===== config.mk =====
export PLATFORM = asap7
export DESIGN_NAME = dmem_portb_arbiter
export DESIGN_NICKNAME = d
export VERILOG_FILES = /design/src/rtl/dmem_portb_arbiter.sv
export SDC_FILE = /design/constraint.sdc
export NUM_CORES = 1
export LEC_CHECK = 0
export BUFFER_PORTS_ARGS = -buffer_cell BUFx2_ASAP7_75t_R
export CAP_MARGIN = 20
export CORE_AREA = 0.5 0.5 45.7 45.9
export CORNER = TC
export DETAILED_ROUTE_END_ITERATION = 8
export DIE_AREA = 0 0 46.2 46.4
export SLEW_MARGIN = 30
export SYNTH_ARGS = -nofsm -noshare
export SYNTH_HDL_FRONTEND = slang
export SYNTH_SLANG_ARGS = --single-unit

===== constraint.sdc =====
# times in ps, capacitances in fF
create_clock -name clk -period 320 [get_ports clk]
set_input_delay 32 -clock clk [delete_from_list [all_inputs] [get_ports clk]]
set_output_delay 32 -clock clk [all_outputs]
set_load 0.5 [all_outputs]

===== src/rtl/dmem_portb_arbiter.sv =====
// dmem_portb_arbiter: owns port B of the shared data memory, arbitrating CCD writes against ACC reads/writes.
// Define ARB_PERF_CNT_EN to build the per-requester stall counters; otherwise both read as zero.
module dmem_portb_arbiter #(
  parameter int ADDR_W        = 7,
  parameter int DATA_W        = 256,
  parameter int RD_LATENCY    = 2,
  parameter int CCD_BURST_MAX = 8,
  parameter int LOCK_TIMEOUT  = 64
) (
  input  logic              clk,
  input  logic              rst,
  input  logic              ccd_req,
  input  logic [ADDR_W-1:0] ccd_addr,
  input  logic [DATA_W-1:0] ccd_wrdata,
  output logic              ccd_gnt,
  input  logic              acc_req,
  input  logic              acc_wren,
  input  logic              acc_lock,
  input  logic [ADDR_W-1:0] acc_addr,
  input  logic [DATA_W-1:0] acc_wrdata,
  output logic              acc_gnt,
  output logic [DATA_W-1:0] acc_rdata,
  output logic              acc_rvalid,
  output logic              acc_lock_err,
  output logic [ADDR_W-1:0] ram_addr,
  output logic [DATA_W-1:0] ram_data,
  output logic              ram_wren,
  output logic              ram_rden,
  input  logic [DATA_W-1:0] ram_q,
  output logic [15:0]       ccd_stall_cnt,
  output logic [15:0]       acc_stall_cnt
);

  typedef enum logic [1:0] {
    ST_IDLE     = 2'd0,
    ST_CCD      = 2'd1,
    ST_ACC      = 2'd2,
    ST_ACC_LOCK = 2'd3
  } state_e;

  localparam int BURST_W = $clog2(CCD_BURST_MAX + 1);
  localparam int LOCK_W  = $clog2(LOCK_TIMEOUT + 1);
  localparam logic [BURST_W-1:0] BURST_MAX_C = BURST_W'(CCD_BURST_MAX);
  localparam logic [LOCK_W-1:0]  LOCK_LAST_C = LOCK_W'(LOCK_TIMEOUT - 1);

  state_e              state_q, state_d;
  logic [BURST_W-1:0]  burst_cnt_q, burst_cnt_d;
  logic [LOCK_W-1:0]   lock_cnt_q, lock_cnt_d;
  logic                lock_ign_q, lock_ign_d;
  logic [ADDR_W-1:0]   ram_addr_q, ram_addr_d;
  logic [DATA_W-1:0]   ram_data_q, ram_data_d;
  logic                ram_wren_q, ram_wren_d;
  logic                ram_rden_q, ram_rden_d;
  logic [RD_LATENCY:0] rd_pipe_q, rd_pipe_d;

  logic ccd_gnt_s, acc_gnt_s, lock_brk_s, starving_s, lock_eff_s;

  // Grant decision and next owner; the lock is broken in the cycle the contested count reaches the timeout.
  always_comb begin
    starving_s = (burst_cnt_q == BURST_MAX_C) && acc_req;
    lock_eff_s = acc_lock && !lock_ign_q;
    ccd_gnt_s  = 1'b0;
    acc_gnt_s  = 1'b0;
    lock_brk_s = 1'b0;
    state_d    = ST_IDLE;
    if (rst) begin
      state_d = ST_IDLE;
    end else begin
      case (state_q)
        ST_ACC_LOCK: begin
          if (ccd_req && (lock_cnt_q == LOCK_LAST_C)) begin
            lock_brk_s = 1'b1;
            state_d    = ST_IDLE;
          end else if (acc_req) begin
            acc_gnt_s = 1'b1;
            state_d   = lock_eff_s ? ST_ACC_LOCK : ST_ACC;
          end else if (lock_eff_s) begin
            state_d = ST_ACC_LOCK;
          end else begin
            state_d = ST_IDLE;
          end
        end
        ST_IDLE, ST_CCD, ST_ACC: begin
          if (ccd_req && !starving_s) begin
            ccd_gnt_s = 1'b1;
            state_d   = ST_CCD;
          end else if (acc_req) begin
            acc_gnt_s = 1'b1;
            state_d   = lock_eff_s ? ST_ACC_LOCK : ST_ACC;
          end else begin
            state_d = ST_IDLE;
          end
        end
        default: begin
          state_d = ST_IDLE;
        end
      endcase
    end
  end

  // Fairness/lock bookkeeping and the RAM issue stage contents for the next cycle.
  always_comb begin
    if ((state_q == ST_ACC_LOCK) && (state_d == ST_ACC_LOCK)) begin
      lock_cnt_d = ccd_req ? (lock_cnt_q + LOCK_W'(1)) : lock_cnt_q;
    end else begin
      lock_cnt_d = '0;
    end

    if (!acc_req || acc_gnt_s) begin
      burst_cnt_d = '0;
    end else if (ccd_gnt_s && (burst_cnt_q != BURST_MAX_C)) begin
      burst_cnt_d = burst_cnt_q + BURST_W'(1);
    end else begin
      burst_cnt_d = burst_cnt_q;
    end

    // After a forced break, acc_lock stays ignored until the accelerator drops its request once.
    if (lock_brk_s) begin
      lock_ign_d = 1'b1;
    end else if (!acc_req) begin
      lock_ign_d = 1'b0;
    end else begin
      lock_ign_d = lock_ign_q;
    end

    if (ccd_gnt_s) begin
      ram_addr_d = ccd_addr;
      ram_data_d = ccd_wrdata;
      ram_wren_d = 1'b1;
      ram_rden_d = 1'b0;
    end else if (acc_gnt_s) begin
      ram_addr_d = acc_addr;
      ram_data_d = acc_wrdata;
      ram_wren_d = acc_wren;
      ram_rden_d = !acc_wren;
    end else begin
      ram_addr_d = ram_addr_q;
      ram_data_d = ram_data_q;
      ram_wren_d = 1'b0;
      ram_rden_d = 1'b0;
    end

    rd_pipe_d = {rd_pipe_q[RD_LATENCY-1:0], acc_gnt_s && !acc_wren};
  end

  // State, counters, issue stage and read-return tracker.
  always_ff @(posedge clk) begin
    if (rst) begin
      state_q     <= ST_IDLE;
      burst_cnt_q <= '0;
      lock_cnt_q  <= '0;
      lock_ign_q  <= 1'b0;
      ram_addr_q  <= '0;
      ram_data_q  <= '0;
      ram_wren_q  <= 1'b0;
      ram_rden_q  <= 1'b0;
      rd_pipe_q   <= '0;
    end else begin
      state_q     <= state_d;
      burst_cnt_q <= burst_cnt_d;
      lock_cnt_q  <= lock_cnt_d;
      lock_ign_q  <= lock_ign_d;
      ram_addr_q  <= ram_addr_d;
      ram_data_q  <= ram_data_d;
      ram_wren_q  <= ram_wren_d;
      ram_rden_q  <= ram_rden_d;
      rd_pipe_q   <= rd_pipe_d;
    end
  end

  assign ccd_gnt      = ccd_gnt_s;
  assign acc_gnt      = acc_gnt_s;
  assign acc_lock_err = lock_brk_s;
  assign ram_addr     = ram_addr_q;
  assign ram_data     = ram_data_q;
  // An access whose issue cycle coincides with reset never reaches the RAM.
  assign ram_wren     = ram_wren_q && !rst;
  assign ram_rden     = ram_rden_q && !rst;
  assign acc_rvalid   = rd_pipe_q[RD_LATENCY];
  assign acc_rdata    = ram_q;

`ifdef ARB_PERF_CNT_EN
  logic [15:0] ccd_stall_q;
  logic [15:0] acc_stall_q;

  // Saturating stall counters: a cycle with a pending request that was not granted.
  always_ff @(posedge clk) begin
    if (rst) begin
      ccd_stall_q <= 16'h0000;
      acc_stall_q <= 16'h0000;
    end else begin
      if (ccd_req && !ccd_gnt_s && (ccd_stall_q != 16'hFFFF)) begin
        ccd_stall_q <= ccd_stall_q + 16'd1;
      end
      if (acc_req && !acc_gnt_s && (acc_stall_q != 16'hFFFF)) begin
        acc_stall_q <= acc_stall_q + 16'd1;
      end
    end
  end

  assign ccd_stall_cnt = ccd_stall_q;
  assign acc_stall_cnt = acc_stall_q;
`else
  assign ccd_stall_cnt = 16'h0000;
  assign acc_stall_cnt = 16'h0000;
`endif

endmodule

Word-level counts from Yosys, hierarchy flattened --
Index checks and enable logic that the tools add are counted.
Storage, ports and cells: bits in registers 282, bits of input ports 788, output and inout port bits 557, word-level logic and storage cells 69
Cells by class: $add $sub $neg 2, equality and inequality tests 8, muxes and demuxes 27, bitwise operators 2, reductions and logical operators 21
Operator list (number):
- 256-bit two-way mux | 2
- 1-bit two-way mux | 15
- 7-bit two-way mux | 2
- 2-bit two-way mux | 6
- 1-bit logical AND | 9
- 7-bit by 1-bit adder with 7-bit output, second input constant | 1
- 7-bit by 6-bit equality test with 1-bit output, second input constant | 1
- 2-bit equality test, second input constant | 3
- 3-bit OR reduction | 2
- 1-bit logical NOT | 5
- 4-bit by 1-bit adder with 4-bit output, second input constant | 1
- 4-bit equality test, second input constant | 1
- 4-bit inequality test, second input constant | 1
- 2-bit case mux with 2 select lines | 1
- 2-bit OR reduction | 2
- 2-bit by 1-bit equality test with 1-bit output, second input constant | 1
- 2-bit logical NOT | 1
- 2-bit by 1-bit inequality test with 1-bit output, second input constant | 1
- 1-bit NOT | 2
- 1-bit case mux with 2 select lines | 1
- 2-bit nonzero test | 1
- 1-bit logical OR | 1

Depth between registers and ports, before layout --
Gate-level depths: netlist of run 1.
depth after elaboration 11, gate-level depth with buffers 9, gate-level depth less buffers 6

Least setup slack after synthesis of run 1 --
No wires, ideal clock.
path type reg-to-reg, from register lock_cnt_q[3], to register ram_data_q[211] (netlist: ram_data[211]), library setup time 20.5 ps, arrival 278.0 ps, required time 299.5 ps, setup slack 21.5 ps, cell stages (with the launch flop) 8, buffers on the path 2, period minus slack after synthesis 298.5 ps, path through DFFHQNx1 -> OR4x1 -> OR4x1 -> OAI21x1 -> NAND2x1 -> BUFx6f -> BUFx12f -> AOI211x1
Between the ends: word-level cells in the longest chain between the ends 6
Ends and longest elaborated chain:
- start: declaration | RTL line 48 | logic [LOCK_W-1:0] lock_cnt_q, lock_cnt_d;
- start signal: assignment | RTL line 161 | lock_cnt_q <= lock_cnt_d;
- 7-bit by 6-bit equality test with 1-bit output | RTL line 71 | if (ccd_req && (lock_cnt_q == LOCK_LAST_C)) begin
- 1-bit logical AND | RTL line 71
- 1-bit two-way mux | RTL line 71
- 1-bit case mux with 2 select lines | RTL line 69 | case (state_q)
- 1-bit two-way mux | RTL line 66 | if (rst) begin
- 2-bit nonzero test (no line)
- end signal: assignment | RTL line 164 | ram_data_q <= ram_data_d;
- end: declaration | RTL line 51 | logic [DATA_W-1:0] ram_data_q, ram_data_d;
No other way between the ends. A chain may end at the register's enable or synchronous reset.

Worst setup path after layout of run 1 --
from register lock_cnt_q[4], to register ram_data_q[188] (netlist: ram_data[188])
Same word-level chain as after synthesis.

==> out/results.tsv, run 1 <==
metric	value	unit
Hold Slack	-0.538	ps
Max Cap Viol	0	
worst vdd ir	4.66	mV
post-layout util	19.5	%
WL final	12900	um
crit path time final	361	ps
Starting Density	12.9	%
failing checks	negative hold slack, negative setup slack	
Compound-Gate Fraction of Synth Area	29.7	%
Rel. slew slack	16.3	%
Port Buffers	800	
count of clock tree sinks	282	
skew final	14.1	ps
GRT Total Usage	6.76	%
final period utilization	113	%
nets@finish	4285	
M2 WL	4360	um
CTS Root Cell	BUFx16f	
setup ws final	-40.9	ps
Adder-Cell Fraction of Synth Area	0	%
total number of vias	27284	
H-tree levels	1	
first-pass GRT wire length	17000	um
chip width	46.2	um
layout cell share with drive strength beyond 1	52.3	%
routed len/inst	3.29	um
Worst Path Max Fanout	9	
Critical Path RT	384	ps
final-report setup violation count	267	
type of the worst setup path	register to register	
Fmax	2770	MHz
CTS clock-pin slew for the worst setup and hold paths	17	ps
CTS tree	built	
CTS buffer count	19	
CP endpoint kind	register	
Arr. time, crit path	425	ps
Mapped Cells	2164	
Syn. warnings	1	
final hold vios	1	
Antenna Cells	0	
worst skew pair latency	92	ps
main combinational cell family by area after synthesis	compound AO/OA/AOI/OAI gates	
CP startpoint kind	register	
Hold WC Path Type	input port to register	
commonest non-fill, non-tap cell in the layout	BUFx2	
number of distinct library cells after synthesis	26	
Slew Viols, Final	0	
die footprint	2140	sq um
M4 WL post-DR	1780	um
Die Y	46.4	um
DP HPWL	9540	um
synthesized area	264	sq um
DRT antenna net count	0	
xor/xnor cell area share of the yosys netlist	0.182	%
largest net degree at the start of global routing	81	
worst slew pin tran	268	ps
Ports	1345	
most frequent cells in the layout	BUFx2 (1563), DFFHQNx1 (282), AND3x1 (273)	
1st-iter DRT viols	612	
routability cong.	0.570	
Leak	0.345	uW
DRC errors left	0	
Mapped Avg Cell Area	0.122	sq um
core area	2050	sq um
RSZ-0062 raised after global routing	yes	
Pre-antenna DRT Iters	4	
layout overhead on the synthesized area	51.2	%
power density cells	8620	nW/um^2
M3 WL	5520	um
GR Overflow Total	0	
vias in the first global route	24714	
Synth Register Bits	282	
Max clock buf depth	3	
outcome	complete, but fails checks	
Vias/cell	6.94	
Filler Cells Inserted	7883	
register area share after synthesis	31.2	%
row cnt	168	
Post-Place Worst Slack	-30.1	ps
simple-gate portion of the synthesized area	19.1	%
[metrics by stage]
stage	total power [uW]	TNS, ps	cells	area [sq um]
global route	3550	-9897	3930	399
CTS	3420	-8920	3784	386
global placement	2070	-4174	3019	307
floorplan	1790	0	2195	265
detailed placement	2070	-3379	3019	307
finish	3440	-6853	3930	399
[Yosys cell counts, drive strengths merged]
master | instances | area [sq um]
BUF | 493 | 40.4
NAND2 | 9 | 0.787
OR3 | 265 | 23.2
OA211 | 2 | 0.233
AO21 | 1 | 0.0875
XOR2 | 1 | 0.160
XNOR2 | 2 | 0.321
OAI22 | 1 | 0.146
NOR2 | 8 | 0.700
AO31 | 1 | 0.233
INV | 269 | 11.8
OR4 | 4 | 0.408
OR2 | 3 | 0.262
TIELO | 1 | 0.0437
AND2 | 10 | 0.875
AND3 | 274 | 24.0
DFFHQN | 282 | 82.2
AOI211 | 263 | 46.0
AOI21 | 1 | 0.117
OAI21 | 267 | 31.1
OR5 | 2 | 0.233
OA21 | 5 | 0.510
[registers in the layout, summed over array words and instances, names as in the netlist]
signal / count
burst_cnt_q: 4
state_q: 2
rd_pipe_q: 3
ram_data: 256
lock_ign_q: 1
ram_wren_q: 1
lock_cnt_q: 7
ram_rden_q: 1
ram_addr: 7
[cell type report]
cell class,instances,area [sq um],area share (%)
Multi-Input combinational cell,1119,130,32.5
Clock buffer,22,9.27,2.32
Timing Repair Buffer,1774,151,37.7
Tie cell,32,1.40,0.351
Clock inverter,11,1.55,0.387
Sequential cell,282,82.2,20.6
Inverter,269,11.9,2.99
Tap cell,421,12.3,3.08
[final timing paths]
path	start	endpoint	slack [ps]	cells past startpoint
worst max-delay path	lock_cnt_q[4]	ram_data[188]	-41	11
worst min-delay path	ccd_wrdata[58]	ram_data[58]	-0.5	4
worst max register to register	lock_cnt_q[4]	ram_data[188]	-41	11
worst min register to register	rd_pipe_q[0]	rd_pipe_q[1]	49	1
[where the power goes]
group	switching, uW	leakage, uW	internal (uW)	total, uW
registers	53.8	0.0640	1160	1210
logic	511	0.264	592	1100
clock network	446	0.0166	679	1130
[repair_timing]
item	in CTS	in global routing
setup buffers	57	12
endpoints found under the setup margin	263	267
pin swaps	14	1
hold endpoints to repair	278	132
resized for setup	195	40
gates cloned	44	7
hold buffers	632	133
[critical path, stage by stage (launching register included)]
cell	delay (ps)
DFFHQNx1	54
OR4x1	40
OR4x1	39
BUFx3	22
OAI21x1	17
BUFx6f	22
BUFx6f	17
NAND2x2	12
BUFx6f	24
BUFx6f	33
BUFx12f	18
AOI211x1	14
[cells by family after synthesis]
family | Yosys count
other cells | 1
compound gates | 541
xor+xnor | 3
buf+inv | 762
flops | 282
simple gates | 575
[routing by layer]
layer / up-vias / part of all wire, % / track usage [%]
M1: 9734 / - / -
M2: 13880 / 34 / 13.8
M3: 2394 / 43 / 12.4
M4: 996 / 14 / 3.73
M5: 226 / 6.8 / 2.32
M6: 54 / 2.0 / 1.44
M7: - / 0.86 / 0.517
No activity file was read; power rests on OpenSTA's default activity.
==> run 2: changes to the inputs <==
--- a/constraint.sdc
+++ b/constraint.sdc
@@ -4,2 +4,2 @@
 set_output_delay 32 -clock clk [all_outputs]
-set_load 0.5 [all_outputs]
+set_load 2 [all_outputs]
==> out/results.tsv, run 2 (same netlist as run 1, synthesis figures left out) <==
metric	value	unit
non-filler instance count after layout	3937	
Hold WC Path Type	input port to register	
vias in the first global route	24725	
Starting Density	12.9	%
Max Cap Viol	0	
Worst Path Max Fanout	13	
Critical R2R Launch	lock_cnt_q[3]	
GR Overflow Total	0	
layout cell share with drive strength beyond 1	52.4	%
Worst R2R Setup Slack	-34	ps
GRT Total Usage	6.75	%
Port Buffers	800	
routability cong.	0.573	
crit path time final	354	ps
type of the worst setup path	register to register	
CTS tree	built	
M4 WL post-DR	1710	um
worst slew pin tran	151	ps
slowest stage delay, CP	53	ps
Hold Slack	1.16	ps
Leak	0.349	uW
count of clock tree sinks	282	
final period utilization	111	%
WL final	12900	um
CTS clock-pin slew for the worst setup and hold paths	15	ps
layout overhead on the synthesized area	52.1	%
DP HPWL	9590	um
CP endpoint kind	register	
Post-Place Cells	3019	
DRT antenna net count	0	
final hold vios	0	
Rel. slew slack	52.9	%
post-layout util	19.6	%
CP max stage cell	DFFHQNx1	
Arr. time, crit path	420	ps
CTS Root Cell	BUFx16f	
hold depth	4	
worst vdd ir	4.66	mV
Critical R2R Capture	ram_data[166]	
core area	2050	sq um
Top Layer Used	M7	
nets@finish	4289	
failing checks	negative setup slack	
hold endpoint	ram_data[102]	
outcome	complete, but fails checks	
Reg2Reg Depth	9	
DRC errors left	0	
1st-iter DRT viols	604	
chip width	46.2	um
row cnt	168	
M3 WL	5560	um
Antenna Cells	0	
Vias/cell	6.91	
H-tree levels	1	
M2 WL	4400	um
skew final	11.3	ps
commonest non-fill, non-tap cell in the layout	BUFx2	
final-report setup violation count	267	
CTS buffer count	21	
Pre-antenna DRT Iters	4	
Ports	1345	
total number of vias	27190	
Worst Hold Launch	ccd_wrdata[102]	
largest net degree at the start of global routing	80	
Fmax	2830	MHz
RSZ-0062 raised after global routing	yes	
number of flip-flops under the largest register name	256	
most frequent cells in the layout	BUFx2 (1569), DFFHQNx1 (282), AND3x1 (273)	
power density cells	8940	nW/um^2
CP startpoint kind	register	
Critical Path RT	386	ps
Max clock buf depth	3	
Slew Viols, Final	0	
Die Y	46.4	um
first-pass GRT wire length	17000	um
routed len/inst	3.28	um
worst skew pair latency	91	ps
Post-Place Worst Slack	0.125	ps
die footprint	2140	sq um
worst path cell trace	OR4x1 > OR4x1 > BUFx3 > OAI21x1 > NAND2x2 > BUFx3 > BUFx12f > BUFx12f > AOI211x1	
setup ws final	-33.9	ps
## run 2: changes by cell type in the layout (fill, tap and decap cells not counted), sizes merged
cell     previous run  this run
INV               278       276
CKINVDC             2         1
BUF              1796      1806
## run 2: worst max-delay path, delay by kind of cell (launching register included)
kind / cells / cell delay (ps)
simple gates: 3 / 107
buf+inv: 4 / 99
flops: 1 / 53
compound gates: 2 / 47
## run 2: how the worst max path moves through the flow
stage / startpoint / end / slack [ps] / cells after the start
after floorplan: lock_cnt_q[3] / ram_data[211] / 22 / 7
after global placement: lock_cnt_q[4] / ram_data[169] / 4 / 7
after detailed placement: lock_cnt_q[4] / ram_data[85] / 0.1 / 7
after CTS: lock_cnt_q[4] / acc_gnt / -47 / 6
after global routing: lock_cnt_q[3] / ram_data[72] / -53 / 10
final: lock_cnt_q[3] / ram_data[166] / -34 / 9
## run 2: repair_timing
action / CTS / global route
setup buffers: 43 / 21
hold endpoints to repair: 277 / 139
gates cloned: 51 / 3
gates resized for setup: 224 / 24
hold buffers: 631 / 139
pin swaps: 11 / 12
endpoints found under the setup margin: 237 / 267
## run 2: layout make-up
class	instances	area [sq um]
Fill cell	7862	1650
Timing Repair Buffer	1776	152
Multi-Input combinational cell	1119	130
Sequential cell	282	82.2
Tap cell	421	12.3
Inverter	269	11.9
Clock buffer	30	10.6
Tie cell	32	1.40
Clock inverter	8	1.15
## run 2: routing by layer
metal,GRT usage (%),vias up
M6,1.47,52
M1,-,9746
M3,12.4,2353
M2,13.8,13866
M4,3.53,941
M7,0.517,-
M5,2.28,232
## run 2: through the flow
step | instance area (sq um) | setup TNS, ps | total power (uW)
2_1_floorplan | 265 | 0 | 1880
3_3_place_gp | 307 | 0 | 2130
3_5_place_dp | 307 | 0 | 2130
4_1_cts | 389 | -7976 | 3580
5_1_grt | 401 | -11458 | 3700
6_report | 401 | -6622 | 3590
## run 2: where the power goes
part | internal, uW | switching, uW | leakage, uW
combinational | 598 | 569 | 0.267
sequential | 1160 | 54.2 | 0.0640
clock | 757 | 453 | 0.0183
==> run 3: changes to the inputs <==
Settings changed: ABC_AREA from default to 1, CORE_AREA 0.5 0.5 45.7 45.9 to 0.5 0.5 44.9 45.1, DIE_AREA 0 0 46.2 46.4 to 0 0 45.4 45.6.
==> out/results.tsv, run 3 <==
metric	value	unit
slowest stage delay, CP	57	ps
M4 WL post-DR	2460	um
Mapped Avg Cell Area	0.107	sq um
Reg2Reg Depth	11	
total number of vias	29177	
final-report setup violation count	123	
layout overhead on the synthesized area	53.1	%
number of flip-flops under the largest register name	256	
first-pass GRT wire length	17100	um
final hold vios	0	
1st-iter DRT viols	360	
Die Y	45.6	um
M2 WL	4140	um
Port Buffers	800	
failing checks	negative setup slack	
worst vdd ir	4.54	mV
chip width	45.4	um
register area share after synthesis	28.8	%
nets@finish	5044	
most frequent cell after synthesis	OAI21x1	
DRC errors left	0	
skew final	12.0	ps
Fmax	2990	MHz
Post-synth ARST share	0	%
DP HPWL	10100	um
crit path time final	334	ps
Max clock buf depth	3	
Pre-antenna DRT Iters	4	
final period utilization	104	%
Critical R2R Launch	state_q[0]	
Synth area leader	OAI21x1	
outcome	complete, but fails checks	
post-layout instance area	438	sq um
most frequent cells in the layout	BUFx2 (1776), OAI21x1 (794), NOR2x1 (547)	
Critical R2R Capture	ram_data[57]	
number of distinct library cells after synthesis	21	
GRT Total Usage	7.01	%
power density cells	8330	nW/um^2
Arr. time, crit path	401	ps
synthesized area	286	sq um
commonest non-fill, non-tap cell in the layout	BUFx2	
Yosys top cell area share	32.4	%
Ports	1345	
Max Cap Viol	0	
Synth Flop Type	DFFHQNx1	
register area	82.2	sq um
Hold Slack	4.77	ps
largest net degree at the start of global routing	78	
M3 WL	5420	um
WL final	13300	um
Rel. slew slack	28.3	%
count of clock tree sinks	282	
Syn. warnings	1	
CP max stage cell	DFFHQNx1	
setup tns final	-614	ps
Worst Hold Launch	ccd_wrdata[14]	
DRT antenna net count	0	
vias in the first global route	26097	
Post-Place Worst Slack	-13.0	ps
RSZ-0062 raised after global routing	yes	
Post-synth top cells	OAI21x1 (794), NOR2x1 (553), INVx1 (543), BUFx2 (460), DFFHQNx1 (282)	
Antenna Cells	0	
hold endpoint	ram_data[14]	
hold depth	6	
CTS clock-pin slew for the worst setup and hold paths	16	ps
layout cell share with drive strength beyond 1	47.9	%
footprint of the multi-input gates	147	sq um
core area	1980	sq um
worst slew pin tran	230	ps
Vias/cell	6.23	
CP startpoint kind	register	
type of the worst setup path	register to register	
Hold WC Path Type	input port to register	
Synth Register Bits	282	
delay-heaviest family, CP	buffers and inverters	
Slew Viols, Final	0	
setup ws final	-14.2	ps
H-tree levels	1	
DP Area	340	sq um
die footprint	2070	sq um
routed len/inst	2.84	um
routability cong.	0.613	
Starting Density	14.5	%
Worst R2R Setup Slack	-14	ps
CTS buffer count	21	
worst skew pair latency	87	ps
Filler Cells Inserted	7604	
GR Overflow Total	0	
WP buf/inv	4	
worst path cell trace	NOR2x1 > BUFx3 > NOR2x2 > BUFx3 > OAI21x1 > NOR2x2 > AOI21x1 > BUFx5 > BUFx24 > NOR2x1 > NOR2x1	
CTS tree	built	
crit-path most repeated cell	NOR2x1	
Critical Path RT	387	ps
Leak	0.371	uW
Mapped Cells	2680	
Worst Path Max Fanout	35	
Synth area leaders	OAI21x1 (32%), DFFHQNx1 (29%), NOR2x1 (17%), BUFx2 (12%), INVx1 (8.3%)	
CP endpoint kind	register	
row cnt	165	
CTS Root Cell	BUFx16f	
==> run 3: layout make-up <==
cell class	instances	area share, %
Timing Repair Buffer	1985	36.5
Multi-Input combinational cell	1391	33.5
Sequential cell	282	18.8
Inverter	543	5.44
Tap cell	413	2.75
Clock buffer	26	2.17
Clock inverter	12	0.546
Tie cell	32	0.320
==> run 3: layer usage <==
| metal | vias to the layer above | global-route usage, % | share of wire [%] |
|---|---|---|---|
| M1 | 10988 | - | - |
| M2 | 14407 | 13.3 | 31 |
| M3 | 2448 | 12.0 | 41 |
| M4 | 974 | 5.73 | 18 |
| M5 | 302 | 2.24 | 6.0 |
| M6 | 58 | 2.36 | 3.0 |
| M7 | - | 0.371 | 0.62 |
==> run 3: repair_timing <==
action / 4_1_cts / 5_1_grt
resized for setup: 18 / 111
endpoints found under the setup margin: 121 / 266
endpoints found under the hold margin: 269 / 191
hold buffers: 729 / 276
gates cloned: 0 / 14
pin swaps: 8 / 25
setup buffers: 12 / 34
==> run 3: logic make-up (layout without fill, tap and decap cells) <==
kind of cell / after synthesis / after routing / synth area share (%)
other: 1 / 32 / 0.0153
buffers and inverters: 1006 / 2566 / 20.1
AND/OR/NAND/NOR: 579 / 579 / 17.9
flip-flops: 282 / 282 / 28.8
XOR/XNOR: 8 / 8 / 0.449
AO/OA/AOI/OAI: 804 / 804 / 32.7
==> run 3: worst register-to-register path, stage delays in order, from the launching register on <==
cell	delay [ps]
DFFHQNx1	57
NOR2x1	18
BUFx3	22
NOR2x2	10
BUFx3	20
OAI21x1	12
NOR2x2	21
AOI21x1	21
BUFx5	36
BUFx24	33
NOR2x1	56
NOR2x1	16
==> run 3: worst max path at each step <==
stage / start / end / slack (ps) / cells after the start
floorplan: burst_cnt_q[1] / ram_data[137] / -2 / 10
global placement: state_q[0] / ram_data[93] / -12 / 10
detailed placement: state_q[0] / ram_data[105] / -13 / 10
CTS: burst_cnt_q[1] / acc_gnt / -10 / 6
global route: state_q[0] / ram_data[60] / -27 / 11
finish: state_q[0] / ram_data[57] / -14 / 11
==> run 3: report_power, final <==
group	internal, uW	switching [uW]	leakage, uW
sequential	1160	23.3	0.0637
clock	693	471	0.0172
combinational	584	715	0.290
total	2440	1210	0.371
==> run 3: stage by stage <==
stage | instances | util (%) | power [uW]
after floorplan | 2711 | - | 1950
after global placement | 3586 | 17.2 | 2250
after detailed placement | 3586 | 17.2 | 2250
after CTS | 4365 | 20.6 | 3560
after global routing | 4684 | 22.2 | 3780
final | 4684 | 22.2 | 3650
